$ cat src/rtl/mood_level_integrator_pkg.sv
// Shared mood encoding and helpers for the mood level integrator and its consumers.
// The display/behaviour blocks rely on this same LOW/MID/HIGH encoding.
package mood_level_integrator_pkg;

    localparam int MOOD_W = 2;

    typedef enum logic [MOOD_W-1:0] {
        MOOD_LOW  = 2'd0,
        MOOD_MID  = 2'd1,
        MOOD_HIGH = 2'd2
    } mood_e;

    // Counter width that stays legal when the count range collapses to a single value.
    function automatic int cnt_width(input int n);
        return (n > 1) ? $clog2(n) : 1;
    endfunction

endpackage

$ cat src/rtl/mood_level_integrator_if.sv
// Stimulus inputs and level/mood outputs of the mood level integrator.
interface mood_level_integrator_if #(
    parameter int WIDTH = 8
);
    import mood_level_integrator_pkg::*;

    logic              tick;
    logic              nourish;
    logic              stress;
    logic [WIDTH-1:0]  level;
    logic [MOOD_W-1:0] mood;
    logic              mood_changed;
    logic              decay_event;

    modport master (
        output tick, nourish, stress,
        input  level, mood, mood_changed, decay_event
    );

    modport slave (
        input  tick, nourish, stress,
        output level, mood, mood_changed, decay_event
    );

endinterface

$ cat src/rtl/rising_edge_detect.sv
// Single-cycle pulse on each 0->1 transition of a clk-synchronous level.
module rising_edge_detect (
    input  logic clk,
    input  logic rst,
    input  logic in,
    output logic pulse
);

    logic in_q;

    // History clears on reset, so an input already high at release counts as an edge.
    always_ff @(posedge clk or posedge rst) begin
        if (rst) begin
            in_q <= 1'b0;
        end else begin
            in_q <= in;
        end
    end

    assign pulse = in & ~in_q;

endmodule

$ cat src/rtl/mood_level_integrator.sv
// Saturating, leaky integrator of nourish/stress events with a hysteretic
// three-state mood classifier on the registered level.
module mood_level_integrator
    import mood_level_integrator_pkg::*;
#(
    parameter int WIDTH       = 8,
    parameter int MAX_LEVEL   = 255,
    parameter int INIT_LEVEL  = 128,
    parameter int INC_STEP    = 16,
    parameter int DEC_STEP    = 16,
    parameter int DECAY_STEP  = 1,
    parameter int DECAY_TICKS = 4,
    parameter int TH_MID_UP   = 96,
    parameter int TH_MID_DN   = 80,
    parameter int TH_HIGH_UP  = 192,
    parameter int TH_HIGH_DN  = 176
) (
    input logic                    clk,
    input logic                    rst,
    mood_level_integrator_if.slave bus
);

    localparam int CNT_W = cnt_width(DECAY_TICKS);
    localparam int SUM_W = WIDTH + 3;

    localparam logic [CNT_W-1:0]        CNT_LAST  = CNT_W'(DECAY_TICKS - 1);
    localparam logic signed [SUM_W-1:0] INC_S     = SUM_W'(INC_STEP);
    localparam logic signed [SUM_W-1:0] DEC_S     = SUM_W'(DEC_STEP);
    localparam logic signed [SUM_W-1:0] DECAY_S   = SUM_W'(DECAY_STEP);
    localparam logic signed [SUM_W-1:0] MAX_S     = SUM_W'(MAX_LEVEL);
    localparam logic [WIDTH-1:0]        MAX_L     = WIDTH'(MAX_LEVEL);
    localparam logic [WIDTH-1:0]        INIT_L    = WIDTH'(INIT_LEVEL);
    localparam logic [WIDTH-1:0]        MID_UP_L  = WIDTH'(TH_MID_UP);
    localparam logic [WIDTH-1:0]        MID_DN_L  = WIDTH'(TH_MID_DN);
    localparam logic [WIDTH-1:0]        HIGH_UP_L = WIDTH'(TH_HIGH_UP);
    localparam logic [WIDTH-1:0]        HIGH_DN_L = WIDTH'(TH_HIGH_DN);

    function automatic logic [WIDTH-1:0] sat_level(input logic signed [SUM_W-1:0] s);
        if (s[SUM_W-1]) begin
            return '0;
        end else if (s > MAX_S) begin
            return MAX_L;
        end else begin
            return s[WIDTH-1:0];
        end
    endfunction

    logic                    inc_e_p0;
    logic                    dec_e_p0;
    logic                    decay_fire_p0;
    logic [CNT_W-1:0]        decay_cnt;
    logic signed [SUM_W-1:0] sum_p0;
    logic [WIDTH-1:0]        level_p1;
    logic                    decay_event_p1;
    mood_e                   mood_q;
    logic                    mood_changed_q;

    rising_edge_detect u_nourish_edge (
        .clk   (clk),
        .rst   (rst),
        .in    (bus.nourish),
        .pulse (inc_e_p0)
    );

    rising_edge_detect u_stress_edge (
        .clk   (clk),
        .rst   (rst),
        .in    (bus.stress),
        .pulse (dec_e_p0)
    );

    // Stage p0: tick-gated decay counter, events combined into one signed sum.
    assign decay_fire_p0 = bus.tick && (decay_cnt == CNT_LAST);

    always_ff @(posedge clk or posedge rst) begin
        if (rst) begin
            decay_cnt <= '0;
        end else if (bus.tick) begin
            decay_cnt <= decay_fire_p0 ? '0 : decay_cnt + 1'b1;
        end
    end

    always_comb begin
        sum_p0 = $signed({3'b000, level_p1});
        if (inc_e_p0) begin
            sum_p0 = sum_p0 + INC_S;
        end
        if (dec_e_p0) begin
            sum_p0 = sum_p0 - DEC_S;
        end
        if (decay_fire_p0) begin
            sum_p0 = sum_p0 - DECAY_S;
        end
    end

    // Stage p1: clamped level and the decay marker become visible together.
    always_ff @(posedge clk or posedge rst) begin
        if (rst) begin
            level_p1       <= INIT_L;
            decay_event_p1 <= 1'b0;
        end else begin
            level_p1       <= sat_level(sum_p0);
            decay_event_p1 <= decay_fire_p0;
        end
    end

    // Mood follows the registered level one cycle later, one step per cycle.
    always_ff @(posedge clk or posedge rst) begin
        if (rst) begin
            mood_q         <= MOOD_LOW;
            mood_changed_q <= 1'b0;
        end else begin
            mood_changed_q <= 1'b0;
            unique case (mood_q)
                MOOD_LOW: begin
                    if (level_p1 >= MID_UP_L) begin
                        mood_q         <= MOOD_MID;
                        mood_changed_q <= 1'b1;
                    end
                end
                MOOD_MID: begin
                    if (level_p1 < MID_DN_L) begin
                        mood_q         <= MOOD_LOW;
                        mood_changed_q <= 1'b1;
                    end else if (level_p1 >= HIGH_UP_L) begin
                        mood_q         <= MOOD_HIGH;
                        mood_changed_q <= 1'b1;
                    end
                end
                MOOD_HIGH: begin
                    if (level_p1 < HIGH_DN_L) begin
                        mood_q         <= MOOD_MID;
                        mood_changed_q <= 1'b1;
                    end
                end
                default: begin
                    mood_q         <= MOOD_LOW;
                    mood_changed_q <= 1'b1;
                end
            endcase
        end
    end

    assign bus.level        = level_p1;
    assign bus.mood         = mood_q;
    assign bus.mood_changed = mood_changed_q;
    assign bus.decay_event  = decay_event_p1;

endmodule

$ cat src/flat_wrapper.sv
// flat-port wrapper written by rule: the top's interface ports become plain ports
module mood_level_integrator_flat import mood_level_integrator_pkg::*;
#(
    parameter int WIDTH       = 8,
    parameter int MAX_LEVEL   = 255,
    parameter int INIT_LEVEL  = 128,
    parameter int INC_STEP    = 16,
    parameter int DEC_STEP    = 16,
    parameter int DECAY_STEP  = 1,
    parameter int DECAY_TICKS = 4,
    parameter int TH_MID_UP   = 96,
    parameter int TH_MID_DN   = 80,
    parameter int TH_HIGH_UP  = 192,
    parameter int TH_HIGH_DN  = 176
)
  (clk, rst, bus_tick, bus_nourish, bus_stress, bus_level, bus_mood, bus_mood_changed, bus_decay_event);
  mood_level_integrator_if #(.WIDTH(WIDTH)) bus_i ();
  input logic clk;
  input logic rst;
  input wire logic [$bits(bus_i.tick)-1:0] bus_tick;
  input wire logic [$bits(bus_i.nourish)-1:0] bus_nourish;
  input wire logic [$bits(bus_i.stress)-1:0] bus_stress;
  output wire logic [$bits(bus_i.level)-1:0] bus_level;
  output wire logic [$bits(bus_i.mood)-1:0] bus_mood;
  output wire logic [$bits(bus_i.mood_changed)-1:0] bus_mood_changed;
  output wire logic [$bits(bus_i.decay_event)-1:0] bus_decay_event;
  assign bus_i.tick = bus_tick;
  assign bus_i.nourish = bus_nourish;
  assign bus_i.stress = bus_stress;
  assign bus_level = bus_i.level;
  assign bus_mood = bus_i.mood;
  assign bus_mood_changed = bus_i.mood_changed;
  assign bus_decay_event = bus_i.decay_event;
  mood_level_integrator #(.WIDTH(WIDTH), .MAX_LEVEL(MAX_LEVEL), .INIT_LEVEL(INIT_LEVEL), .INC_STEP(INC_STEP), .DEC_STEP(DEC_STEP), .DECAY_STEP(DECAY_STEP), .DECAY_TICKS(DECAY_TICKS), .TH_MID_UP(TH_MID_UP), .TH_MID_DN(TH_MID_DN), .TH_HIGH_UP(TH_HIGH_UP), .TH_HIGH_DN(TH_HIGH_DN)) u_core (.clk(clk), .rst(rst), .bus(bus_i));
endmodule
$ cat config.mk
export PLATFORM = asap7
export DESIGN_NAME = mood_level_integrator_flat
export DESIGN_NICKNAME = d
export VERILOG_FILES = /design/src/rtl/mood_level_integrator_pkg.sv /design/src/rtl/mood_level_integrator_if.sv /design/src/rtl/rising_edge_detect.sv /design/src/rtl/mood_level_integrator.sv /design/src/flat_wrapper.sv
export SDC_FILE = /design/constraint.sdc
export NUM_CORES = 1
export LEC_CHECK = 0
export ABC_AREA = 1
export ABC_CLOCK_PERIOD_IN_PS = 200
export BUFFER_PORTS_ARGS = -buffer_cell BUFx2_ASAP7_75t_R
export CELL_PAD_IN_SITES_DETAIL_PLACEMENT = 0
export CELL_PAD_IN_SITES_GLOBAL_PLACEMENT = 2
export CORE_UTILIZATION = 35
export CORNER = BC
export CTS_CLUSTER_SIZE = 40
export DETAILED_ROUTE_END_ITERATION = 8
export HOLD_SLACK_MARGIN = 5.0
export PLACE_DENSITY_LB_ADDON = 0.25
export SLEW_MARGIN = 10
export SYNTH_ARGS = -nofsm -noshare
export SYNTH_HDL_FRONTEND = slang
export SYNTH_SLANG_ARGS = --single-unit
export TNS_END_PERCENT = 50
$ cat constraint.sdc
# times in ps, capacitances in fF
create_clock -name clk -period 200 [get_ports clk]
set_input_delay 10 -clock clk [delete_from_list [all_inputs] [get_ports clk]]
set_output_delay 10 -clock clk [all_outputs]
set_load 5 [all_outputs]
; Word-level counts from Yosys, hierarchy flattened
; Index checks and enable logic that the tools add are counted.
[word_totals]
regBits = 16
output_inout_bits = 12
in_bits = 5
wordCells = 45
[op_classes]
magnitude_cmp = 5
n_addsub = 4
n_eq_ne = 6
bitwise_logic = 4
n_reduce_logical = 3
mux = 16
[op_table]
columns = op, count
row1 = $mux W11, 3
row2 = $mux W8, 2
row3 = $gt A11 B9 Y1 const B, 1
row4 = $sub A11 B2 Y11 const B, 1
row5 = $sub A11 B6 Y11 const B, 1
row6 = $mux W2, 5
row7 = $add A8 B5 Y9 const B, 1
row8 = $ge A8 B7 Y1 const B, 1
row9 = $ge A8 B8 Y1 const B, 1
row10 = $lt A8 B7 Y1 const B, 1
row11 = $lt A8 B8 Y1 const B, 1
row12 = $pmux W2 S3, 1
row13 = $eq A2 B2 Y1 const B, 2
row14 = $mux W1, 4
row15 = $ne A2 B1 Y1 const B, 2
row16 = $ne A3 B1 Y1 const B, 1
row17 = $pmux W1 S3, 1
row18 = $reduce_and A3 Y1, 1
row19 = $add A2 B1 Y2 const B, 1
row20 = $and A1 B1 Y1, 2
row21 = $eq A2 B1 Y1 const B, 1
row22 = $logic_not A2 Y1, 1
row23 = $not A1 Y1, 2
row24 = $logic_and A1 B1 Y1, 1

; Depth between registers and ports, before layout
; Gate-level depths: netlist of run 1.
[logic_depth]
word_depth = 10
mapped_depth = 11

; By module
; From an unflattened synthesis of run 1, not the netlist that was laid out.
[unflattened]
hier_cells = 117
area_unflattened_um2 = 16.694
[modules_own_cells]
columns = mod, area_per_inst_um2, cells_each, instances
row1 = mood_level_integrator, 15.469, 109, 1
row2 = rising_edge_detect, 0.612, 4, 2

; Worst setup path before layout of run 1
; No wires, ideal clock.
[synth_timing]
path_type = register to register
startpoint = reg u_core.decay_cnt[1]
endpoint = reg u_core.level_p1[0] (netlist: u_core.bus.level[0])
period_less_slack_ps = 217.8
arrival_time_ps = 202.5
setup_time_ps = 15.3
stages_incl_launch_ff = 9
required_ps = 184.7
slack_ps = -17.8
path_cell_list = DFFASRHQNx1 > NOR2x1 > NAND3x1 > NOR3x2 > NAND3x2 > NOR2x2 > NAND2x2 > OAI21x1 > NOR2x1
[synth_via]
elab_chain_cells = 6
[synth_rtl]
columns = element, line
row1 = "start, declared", mood_level_integrator.sv:51  ; logic [CNT_W-1:0] decay_cnt;
row2 = "start signal, assigned", mood_level_integrator.sv:79  ; decay_cnt <= decay_fire_p0 ? '0 : decay_cnt + 1'b1;
row3 = $eq A2 B2 Y1 *, mood_level_integrator.sv:73  ; assign decay_fire_p0 = bus.tick && (decay_cnt == CNT_LAST);
row4 = $logic_and A1 B1 Y1 *, mood_level_integrator.sv:73
row5 = $mux W11 *, mood_level_integrator.sv:91  ; if (decay_fire_p0) begin
row6 = $gt A11 B9 Y1, mood_level_integrator.sv:41  ; end else if (s > MAX_S) begin
row7 = $mux W8, mood_level_integrator.sv:41
row8 = $mux W8 *, mood_level_integrator.sv:39  ; if (s[SUM_W-1]) begin
row9 = "end signal, assigned", mood_level_integrator.sv:102  ; level_p1 <= sat_level(sum_p0);
row10 = "end, declared", mood_level_integrator.sv:53  ; logic [WIDTH-1:0] level_p1;
; Mark *: on every way between the ends. The rest lies on a longest branch, timed or not.
; A chain may end at the register's enable or synchronous reset.

; Worst setup path after layout of run 1
[layout_timing]
startpoint = reg u_core.u_nourish_edge.in_q
endpoint = reg u_core.level_p1[1] (netlist: u_core.bus.level[1])
[layout_via]
elab_chain_cells = 10
[layout_rtl]
columns = element, line
row1 = "start, declared", rising_edge_detect.sv:9  ; logic in_q;
row2 = "start signal, assigned", rising_edge_detect.sv:16  ; in_q <= in;
row3 = $not A1 Y1 *, rising_edge_detect.sv:20  ; assign pulse = in & ~in_q;
row4 = $and A1 B1 Y1 *, rising_edge_detect.sv:20
row5 = $mux W11 *, mood_level_integrator.sv:85  ; if (inc_e_p0) begin
row6 = $sub A11 B6 Y11, mood_level_integrator.sv:89  ; sum_p0 = sum_p0 - DEC_S;
row7 = $mux W11 *, mood_level_integrator.sv:88  ; if (dec_e_p0) begin
row8 = $sub A11 B2 Y11, mood_level_integrator.sv:92  ; sum_p0 = sum_p0 - DECAY_S;
row9 = $mux W11 *, mood_level_integrator.sv:91
row10 = $gt A11 B9 Y1, mood_level_integrator.sv:41
row11 = $mux W8, mood_level_integrator.sv:41
row12 = $mux W8 *, mood_level_integrator.sv:39
; Marks and branches as above.

==> impl_summary.md, run 1 <==
Pwr
Of the total power, the clock network draws 0.085. Of the total power, the share spent switching nets is 0.4592. The internal cell power is 540.7 uW. For this design the total switching power over the nets is 459.2 uW.

The total power per unit cell area is 42940 mW/mm^2. For this design the static power due to leakage is 0.01264 uW. The overall power is 999.9 uW. Of the total power, combinational logic draws 0.682. VDD sags by at most 6.261 mV.

Of the total power, registers draw 0.233.

Floorplan
The die span in x is 9.014 microns. Pin placement for this block handled 17 I/O pins. The number of placement rows is 25. For this configuration, the core starts out at a cell density of 0.3662. The die height is 9.014 microns. The core region is 47.02 sq um. The area of the die is 81.25 sq um.

Clocking
CTS built an H-tree with a depth of 1. Post-CTS repair changed the size of 0 cells. The clock reaches the later pin of the worst-skew pair after 33 ps.

In this run, CTS created clock tree buffers numbering 3. The maximum count of clock buffers along a single path is 2. The clock tree root driver cell is BUFx2_ASAP7_75t_R. The clock-pin slew on the worst setup and hold paths is 23 ps. The clock tree from TritonCTS is built. The TritonCTS sink count is 16.

Layout
The area of the multi-input gates is 9.608 sq um. The area growth from synthesis to layout is 35.22%. The finished cells cover 23.28 sq um.

The antenna cell count is 0. The final cell count without fillers is 232. The fraction of final layout cells with drive strength greater than 1 is 0.4286. Counting the fill cells in the layout gives 273. Summing all flip-flop and latch instances after layout gives 6.065 sq um.

The count of nets after finishing is 188.

Placement
During placement, the flow inserted port buffers numbering 16. The placed cell area is 22.13 sq um. The HPWL after detailed placement is 239.5 microns. At the end of routability-driven placement, the weighted congestion stood at 0.4865. The number of instances in the placed design is 218.

Global route
The number of global-route vias before repair is 1162. Global routing finished with a remaining overflow of 0. The maximum number of pins on one net before global-route repair is 17. In the global route stage, overall resource usage came out at 0.05099. The first global-routing pass estimated 520 microns of wire.

Route
The total DRC errors in the routed layout is 0. The total via count after detailed routing is 1124. The final routed wirelength across all metal layers is 289 microns. The first detailed-routing pass took 2 iterations. The post-detailed-route count of antenna-violating nets is 0. The detailed router finished its first iteration with 8 violations. Dividing the detail-routed via count by the number of cells gives 4.845. Dividing the detail-routed wire length by the instance count gives 1.246 microns.

Synthesis
Synthesis produced 120 cells. After synthesis the cells add up to 17.22 sq um. A synthesized cell averages 0.1435 sq um.

After synthesis, the netlist uses 25 different library cells. The commonest cells after synthesis are 20 x INVx1_ASAP7_75t_R, 16 x DFFASRHQNx1_ASAP7_75t_R, 14 x NOR2x1_ASAP7_75t_R, 10 x AOI21x1_ASAP7_75t_R, 10 x OAI21x1_ASAP7_75t_R. INVx1_ASAP7_75t_R is the most common cell in the netlist. Of the post-synthesis cell area, the dominant cell type holds 0.3522. By area the synthesized netlist is led by DFFASRHQNx1_ASAP7_75t_R 35%, NOR2x1_ASAP7_75t_R 7.1%, AOI21x1_ASAP7_75t_R 6.8%. The cell type with the highest aggregate area in the netlist is DFFASRHQNx1_ASAP7_75t_R. Counting flops and latches in the post-synthesis netlist gives 16. For this run, the number of Yosys warnings is 1.

The share of the Yosys chip area taken by registers is 0.3522. Among all flip-flop cells after synthesis, the most frequent one is DFFASRHQNx1_ASAP7_75t_R. The share of async-settable or async-resettable flops after synthesis is 1.000.

Worst setup path
The arrival time reported for the critical path endpoint is 233 ps. The critical-path maximum fanout is 7. The classification of the worst setup path is register to register. STA classifies the critical path endpoint as a register. The worst path required time is 220 ps. The worst setup path is launched from a register.

STA
The final hold violation count is 0. The actual transition at the worst max-transition pin is 104.3 ps. The count of pins over their slew limit is 0. Measured against its own limit, the worst slew margin works out to 0.6739. The setup skew after layout is 2.913 ps. The number of setup violations in the final report is 8. The highest attainable clock frequency is 4691 MHz. In the finished design, the share of the clock period the worst path needs comes to 1.066. Setup repair after global routing could not meet its margin everywhere. The worst path setup slack after routing is -13.16 ps.

The final period demand of the worst path is 213.2 ps.

Flow run
The max capacitance violation total is 0.

Outcome
The run finished, with violations left. The checks that failed: setup timing.

Min path
The path class of the tightest hold or removal check is primary input to async pin.
power groups by stage:
stage / combinational [uW] / clock (uW) / sequential [uW]
after detailed placement: 682 / 0 / 238
after CTS: 690 / 87.1 / 234
after global placement: 677 / 0 / 236
after global routing: 716 / 90.1 / 236
after floorplan: 518 / 0 / 247
final: 682 / 84.8 / 233
repair_timing:
item,CTS,global route
pin swaps,5,4
hold buffers,8,0
cloned,0,0
endpoints found under the hold margin,19,0
endpoints found under the setup margin,8,8
setup buffers,2,0
final cells by class:
| cell class | instances | share of cell area |
|---|---|---|
| clock buffer | 4 | 0.01691 |
| sequential | 16 | 0.2605 |
| inverter | 23 | 0.04822 |
| tap | 50 | 0.06262 |
| multi-input combinational | 76 | 0.4126 |
| timing repair buffer | 47 | 0.1691 |
| tie | 16 | 0.03006 |
final timing paths:
check	startpoint	cells past startpoint	endpoint	slack, ps
worst min register to register	u_core.bus.mood[0]$_DFFE_PP0P_	3	u_core.bus.mood[1]$_DFFE_PP0P_	54
max in group asynchronous	rst	3	u_core.bus.level[7]$_DFF_PP1_	147
worst max register to register	u_core.u_nourish_edge.in_q$_DFF_PP0_	10	u_core.bus.level[1]$_DFF_PP0_	-13
worst min-delay path	rst	3	u_core.u_stress_edge.in_q$_DFF_PP0_	9
worst max-delay path	u_core.u_nourish_edge.in_q$_DFF_PP0_	10	u_core.bus.level[1]$_DFF_PP0_	-13
min in group clk	bus_tick	3	u_core.decay_cnt[0]$_DFFE_PP0P_	10
state kept, by name (all words and copies together) (netlist names):
name,flops
u_core.u_nourish_edge.in_q,1
u_core.u_stress_edge.in_q,1
u_core.bus.decay_event,1
u_core.bus.mood_changed,1
u_core.decay_cnt,2
u_core.bus.level,8
u_core.bus.mood,2
layer usage:
layer	up-vias	routed length [microns]	track usage
M1	467	-	-
M2	615	114	0.1125
M3	30	150	0.1047
M4	12	15	0.01667
M5	0	9	0.01363
M6	0	0	0
M7	-	0	0
per-stage QoR:
stage | setup TNS (ps) | hold slack (ps) | utilization | setup slack [ps]
2_1_floorplan | -102.6 | 0.02820 | - | -14.13
3_3_place_gp | -53.05 | 12.60 | 0.4707 | -8.371
3_5_place_dp | -67.64 | 12.65 | 0.4707 | -10.24
4_1_cts | -78.71 | 9.423 | 0.4952 | -13.15
5_1_grt | -150.8 | 9.523 | 0.4952 | -22.73
6_report | -78.02 | 9.447 | 0.4952 | -13.16
cell families (layout without fill, tap and decap cells):
kind of cell | Yosys count | after routing | synth area share
AND/OR/NAND/NOR | 39 | 39 | 0.2718
buffers and inverters | 27 | 74 | 0.09483
other | 1 | 16 | 0.002540
AO/OA/AOI/OAI | 25 | 25 | 0.1643
flip-flops | 16 | 16 | 0.3522
XOR/XNOR | 12 | 12 | 0.1143
critical path, cell delays in order, from the launching register on:
cell	delay [ps]
DFFASRHQNx1_ASAP7_75t_R	52
BUFx3_ASAP7_75t_R	20
AOI21x1_ASAP7_75t_R	8
INVx1_ASAP7_75t_R	9
OAI21x1_ASAP7_75t_R	16
NOR2x2_ASAP7_75t_R	14
NAND2x2_ASAP7_75t_R	9
XOR2x1_ASAP7_75t_R	22
NAND2x2_ASAP7_75t_R	12
OAI21x1_ASAP7_75t_R	23
NOR2x1_ASAP7_75t_R	13
placed cells by master (no fill, tap or decap):
master,instances
DFFASRHQNx1_ASAP7_75t_R,16
INVx1_ASAP7_75t_R,19
NOR2x2_ASAP7_75t_R,4
TIEHIx1_ASAP7_75t_R,16
NAND3x1_ASAP7_75t_R,4
NAND3x2_ASAP7_75t_R,2
BUFx6f_ASAP7_75t_R,3
XNOR2x1_ASAP7_75t_R,1
BUFx2_ASAP7_75t_R,27
OA21x2_ASAP7_75t_R,2
NOR2x1_ASAP7_75t_R,14
NAND2x1_ASAP7_75t_R,8
AO21x1_ASAP7_75t_R,2
AND3x1_ASAP7_75t_R,1
INVx2_ASAP7_75t_R,2
XOR2x1_ASAP7_75t_R,2
NOR3x2_ASAP7_75t_R,1
AND5x1_ASAP7_75t_R,1
INVx4_ASAP7_75t_R,2
BUFx3_ASAP7_75t_R,20
AOI21x1_ASAP7_75t_R,10
BUFx8_ASAP7_75t_R,1
XNOR2x2_ASAP7_75t_R,2
OAI21x1_ASAP7_75t_R,10
OA211x2_ASAP7_75t_R,1
NAND2x2_ASAP7_75t_R,4
XOR2x2_ASAP7_75t_R,7
Power figures use the tool's default switching activity.
==> inputs of run 2 (changes only) <==
Settings changed: SYNTH_HIERARCHICAL from default to 1, SYNTH_MINIMUM_KEEP_SIZE from default to 0.
==> run 2 against run 1 <==
The flow still finishes with violations (setup timing). Cell count increased by 2.6%. Sequential cell count unchanged. Clock power fell by 3.9%. Combinational power is 6.5% higher. Die area is 2.4% lower. Total power grew 6.2%. Synthesized cell count fell by 2.5%. Largest power group unchanged. Highest routed layer unchanged.
==> impl_summary.md, run 2 <==
Route
The starting DRC count in detailed routing came to 3 (-5). The via density per instance is 4.735 (-2.3%). The total DRC errors in the routed layout is 0 (unchanged). The post-detailed-route count of antenna-violating nets is 0 (unchanged).

The total via count after detailed routing is 1127 (+0.27%). The final routed wirelength across all metal layers is 265 microns (-8.3%). The routed length per placed instance was 1.113 microns (-11%).

The first-pass iteration count of the detailed router is 2 (unchanged).

Worst setup path
The arrival time reported for the critical path endpoint is 229 ps (-4 ps). The worst path required time is 219 ps (about the same). The worst register-to-register path ends at u_core/bus.level[0]$_DFF_PP0_. The number of cells on the worst reg-to-reg path is 10 (unchanged).

The internal reg-to-reg setup slack is -10 ps (+3 ps). The startpoint identified for the worst register-to-register timing path is u_core/u_nourish_edge/in_q$_DFF_PP0_. The classification of the worst setup path is register to register. STA classifies the critical path endpoint as a register.

The critical-path maximum fanout is 8 (+1). The launching element type of the critical path is a register.

Clocking
The tree is rooted in a BUFx2_ASAP7_75t_R. The TritonCTS sink count is 16 (unchanged). The clock network latency to the later pin of the worst-skew pair is 32 ps (about the same).

TritonCTS built the clock tree. The maximum count of clock buffers along a single path came to 2 (unchanged). The depth of the CTS H-tree was 1 (unchanged). The clock-pin slew on the worst setup and hold paths is 21 ps (-2 ps). The total CTS buffers is 3 (unchanged).

Synthesis
The adder-cell share of the synthesized area was 0.01223 (+0.01223). The number of warnings printed during yosys synthesis is 35 (+34). The count of state elements after synthesis is 16 (unchanged).

The most common cell in the synthesized netlist is INVx1_ASAP7_75t_R. The xor/xnor share of the synthesized area is 0.1170 (+0.002721). In the synthesized netlist, the cells that appear most often are 18 x INVx1_ASAP7_75t_R, 16 x DFFASRHQNx1_ASAP7_75t_R, 13 x AOI21x1_ASAP7_75t_R, 9 x NAND2x1_ASAP7_75t_R. After synthesis, the cell types taking the most area are DFFASRHQNx1_ASAP7_75t_R 36%, AOI21x1_ASAP7_75t_R 9.1%, XOR2x2_ASAP7_75t_R 7.7%.

Of all cell types, the one taking the most synthesized area is DFFASRHQNx1_ASAP7_75t_R. The share of async-settable or async-resettable flops after synthesis is 1.000 (unchanged). The number of distinct standard cells referenced by the synthesized netlist came to 26 (+4.0%). The number of cells produced by synthesis was 117 (-2.5%).

The flip-flop cell with the highest count after synthesis is DFFASRHQNx1_ASAP7_75t_R. The synthesized cell area was 16.69 sq um (-3.0%). The compound-gate portion of the synthesized area came to 0.1555 (-0.008809).

The average footprint of a synthesized cell is 0.1427 sq um (-0.56%). The fraction of the mapped netlist area in simple logic gates is 0.2672 (-0.004555). By area, the combinational part of the netlist is dominated by simple AND/OR/NAND/NOR gates. The fraction of synthesized cell area taken by the top area cell type came to 0.3633 (+0.01107). The sequential share of the synthesized area is 0.3633 (+0.01107).

Placement
The count of port buffers added during placement was 16 (unchanged). The placed cell area is 22.16 sq um (+0.13%). The post-DP HPWL is 222 microns (-7.3%).

The routability congestion estimate is 0.5089 (+4.6%).

STA
The setup skew after layout came to 2.157 ps (-0.7567 ps). The worst path setup slack after routing is -9.809 ps (+3.352 ps). The actual transition at the worst max-transition pin is 91.37 ps (-12.98 ps).

The count of pins over their slew limit is 0 (unchanged). The worst slew slack as a fraction of its limit came to 0.7145 (+0.04055). The final period demand of the worst path is 209.8 ps (-3.352 ps). Setup repair after global routing could not meet its margin everywhere. The highest attainable clock frequency is 4766 MHz (+1.6%).

The smallest hold slack came to 6.779 ps (-2.669 ps). The final critical-path share of the clock period is 1.049 (-0.01676). The final hold violation count came to 0 (unchanged). The number of setup violations in the final report is 8 (unchanged).

Floorplan
The I/O pin count is 17 (unchanged). The area of the core is 46.29 sq um (-1.6%). The die height is 8.906 microns (-1.2%).

The starting density of the core is 0.3606 (-0.005574). The die span in x is 8.906 microns (-1.2%). The area of the die came to 79.32 sq um (-2.4%). The number of placement rows is 25 (unchanged).

Min path
The hold-critical path depth is 3. The path with the worst hold slack has its endpoint at u_core/decay_cnt[0]$_DFFE_PP0P_. In this run the most critical hold path is launched from bus_tick.

The path type of the worst min-delay path is primary input to register.

Pwr
The total power per unit cell area is 44570 mW/mm^2 (+3.8%). The static power due to leakage was 0.01342 uW (+6.2%). The largest vdd supply drop is 5.527 mV (-12%).

Global route
The global-route congestion overflow total came to 0 (unchanged). The overall fraction of global-route tracks in use was 0.04743 (-0.003563). The maximum number of pins on one net before global-route repair was 15 (-2). The global-route wire length before repair was 482 microns (-7.3%). The number of global-route vias before repair was 1191 (+2.5%).

Flow run
The max capacitance violation total is 0 (unchanged).

Layout
The share of the core filled with cells in the final layout was 0.5146 (+0.01945). Relative to the synthesized area, the layout overhead comes to 42.71%. The fraction of final layout cells with drive strength greater than 1 is 0.5000 (+0.07143). The number of flip-flops under the largest register name was 8 (unchanged).

In the layout the commonest cells are 30 x BUFx2_ASAP7_75t_R, 24 x BUFx3_ASAP7_75t_R, 18 x INVx1_ASAP7_75t_R. The final cell area excluding filler cells is 23.82 sq um (+2.3%). The antenna cell count was 0 (unchanged).

The count of nets after finishing is 195 (+3.7%). The library cell used most frequently in the layout, excluding fill and tap cells, is BUFx2_ASAP7_75t_R. The number of filler cells placed in the layout is 273 (unchanged).

Outcome
The checks that failed: setup timing. The flow ran to the end, but the final reports show violations.
## run 2: cell types whose count changed in the layout (fill, tap and decap cells not counted), sizes merged, moves of 3 or more
cell / delta
OAI21: -5
AND2: +3
AOI21: +3
NAND3: -3
NOR2: -4
BUF: +8
## run 2: layout make-up
type                       instances  area [sq um]  area share
clock buffer                       4        0.3937     0.01652
inverter                          24         1.137     0.04774
multi-input combinational         73         9.448      0.3966
timing repair buffer              55         4.622      0.1940
tie                               16        0.6998     0.02938
sequential                        16         6.065      0.2546
tap                               50         1.458     0.06120
## run 2: per-stage QoR
step,instances,total power [uW],setup WS (ps),setup TNS [ps]
floorplan,130,762.8,-16.66,-133.3
global placement,220,952.4,-7.005,-52.74
detailed placement,220,956.9,-7.917,-59.08
CTS,236,1049,-11.53,-89.23
global route,238,1101,-16.64,-124.2
finish,238,1062,-9.809,-67.53
## run 2: kinds of logic (layout without fill, tap and decap cells)
logic type / after synthesis / count (layout)
AO/OA/AOI/OAI: 23 / 23
XOR/XNOR: 12 / 12
adder cells (fa/ha/maj): 1 / 1
buffers and inverters: 25 / 83
flip-flops: 16 / 16
other: 3 / 16
AND/OR/NAND/NOR: 37 / 37
## run 2: timing repair
action	4_1_cts	5_1_grt
resized for setup	0	4
pin swaps	8	8
setup endpoints to repair	8	8
hold buffers	11	0
setup buffers	1	2
endpoints found under the hold margin	19	0
## run 2: worst max-delay path by stage
stage	to	from	slack [ps]
global placement	u_core/bus.level[1]$_DFF_PP0_	u_core/u_nourish_edge/in_q$_DFF_PP0_	-7
global route	u_core/bus.level[0]$_DFF_PP0_	u_core/u_nourish_edge/in_q$_DFF_PP0_	-17
detailed placement	u_core/bus.level[1]$_DFF_PP0_	u_core/bus.level[4]$_DFF_PP0_	-8
CTS	u_core/bus.level[5]$_DFF_PP0_	u_core/bus.level[4]$_DFF_PP0_	-12
finish	u_core/bus.level[0]$_DFF_PP0_	u_core/u_nourish_edge/in_q$_DFF_PP0_	-10
floorplan	u_core/bus.level[0]$_DFF_PP0_	u_core/bus.level[4]$_DFF_PP0_	-17
## run 2: worst max-delay path: stages (launching register included)
cell and delay [ps]:
DFFASRHQNx1_ASAP7_75t_R 44, AND2x4_ASAP7_75t_R 20, XNOR2x1_ASAP7_75t_R 22, NOR2x2_ASAP7_75t_R 15, INVx2_ASAP7_75t_R 11, NOR2x2_ASAP7_75t_R 12, NAND3x2_ASAP7_75t_R 18, NAND2x2_ASAP7_75t_R 10
NOR2x2_ASAP7_75t_R 10, NOR2x2_ASAP7_75t_R 18, AOI21x1_ASAP7_75t_R 12
## run 2: report_power, final
part           internal [uW]  leakage, uW  switching, uW
clock                   42.7     0.000283           38.7
sequential               199      0.00187           55.2
combinational            343       0.0113            383
## run 2: routing by layer
| metal | GRT usage | part of all wire | wire length (microns) | vias up |
|---|---|---|---|---|
| M6 | 0 | 0 | 0 | 0 |
| M3 | 0.1069 | 0.53 | 141 | 33 |
| M2 | 0.09242 | 0.37 | 99 | 613 |
| M1 | - | - | - | 474 |
| M7 | 0 | 0 | 0 | - |
| M5 | 0.007692 | 0.015 | 4 | 0 |
| M4 | 0.02099 | 0.072 | 19 | 7 |
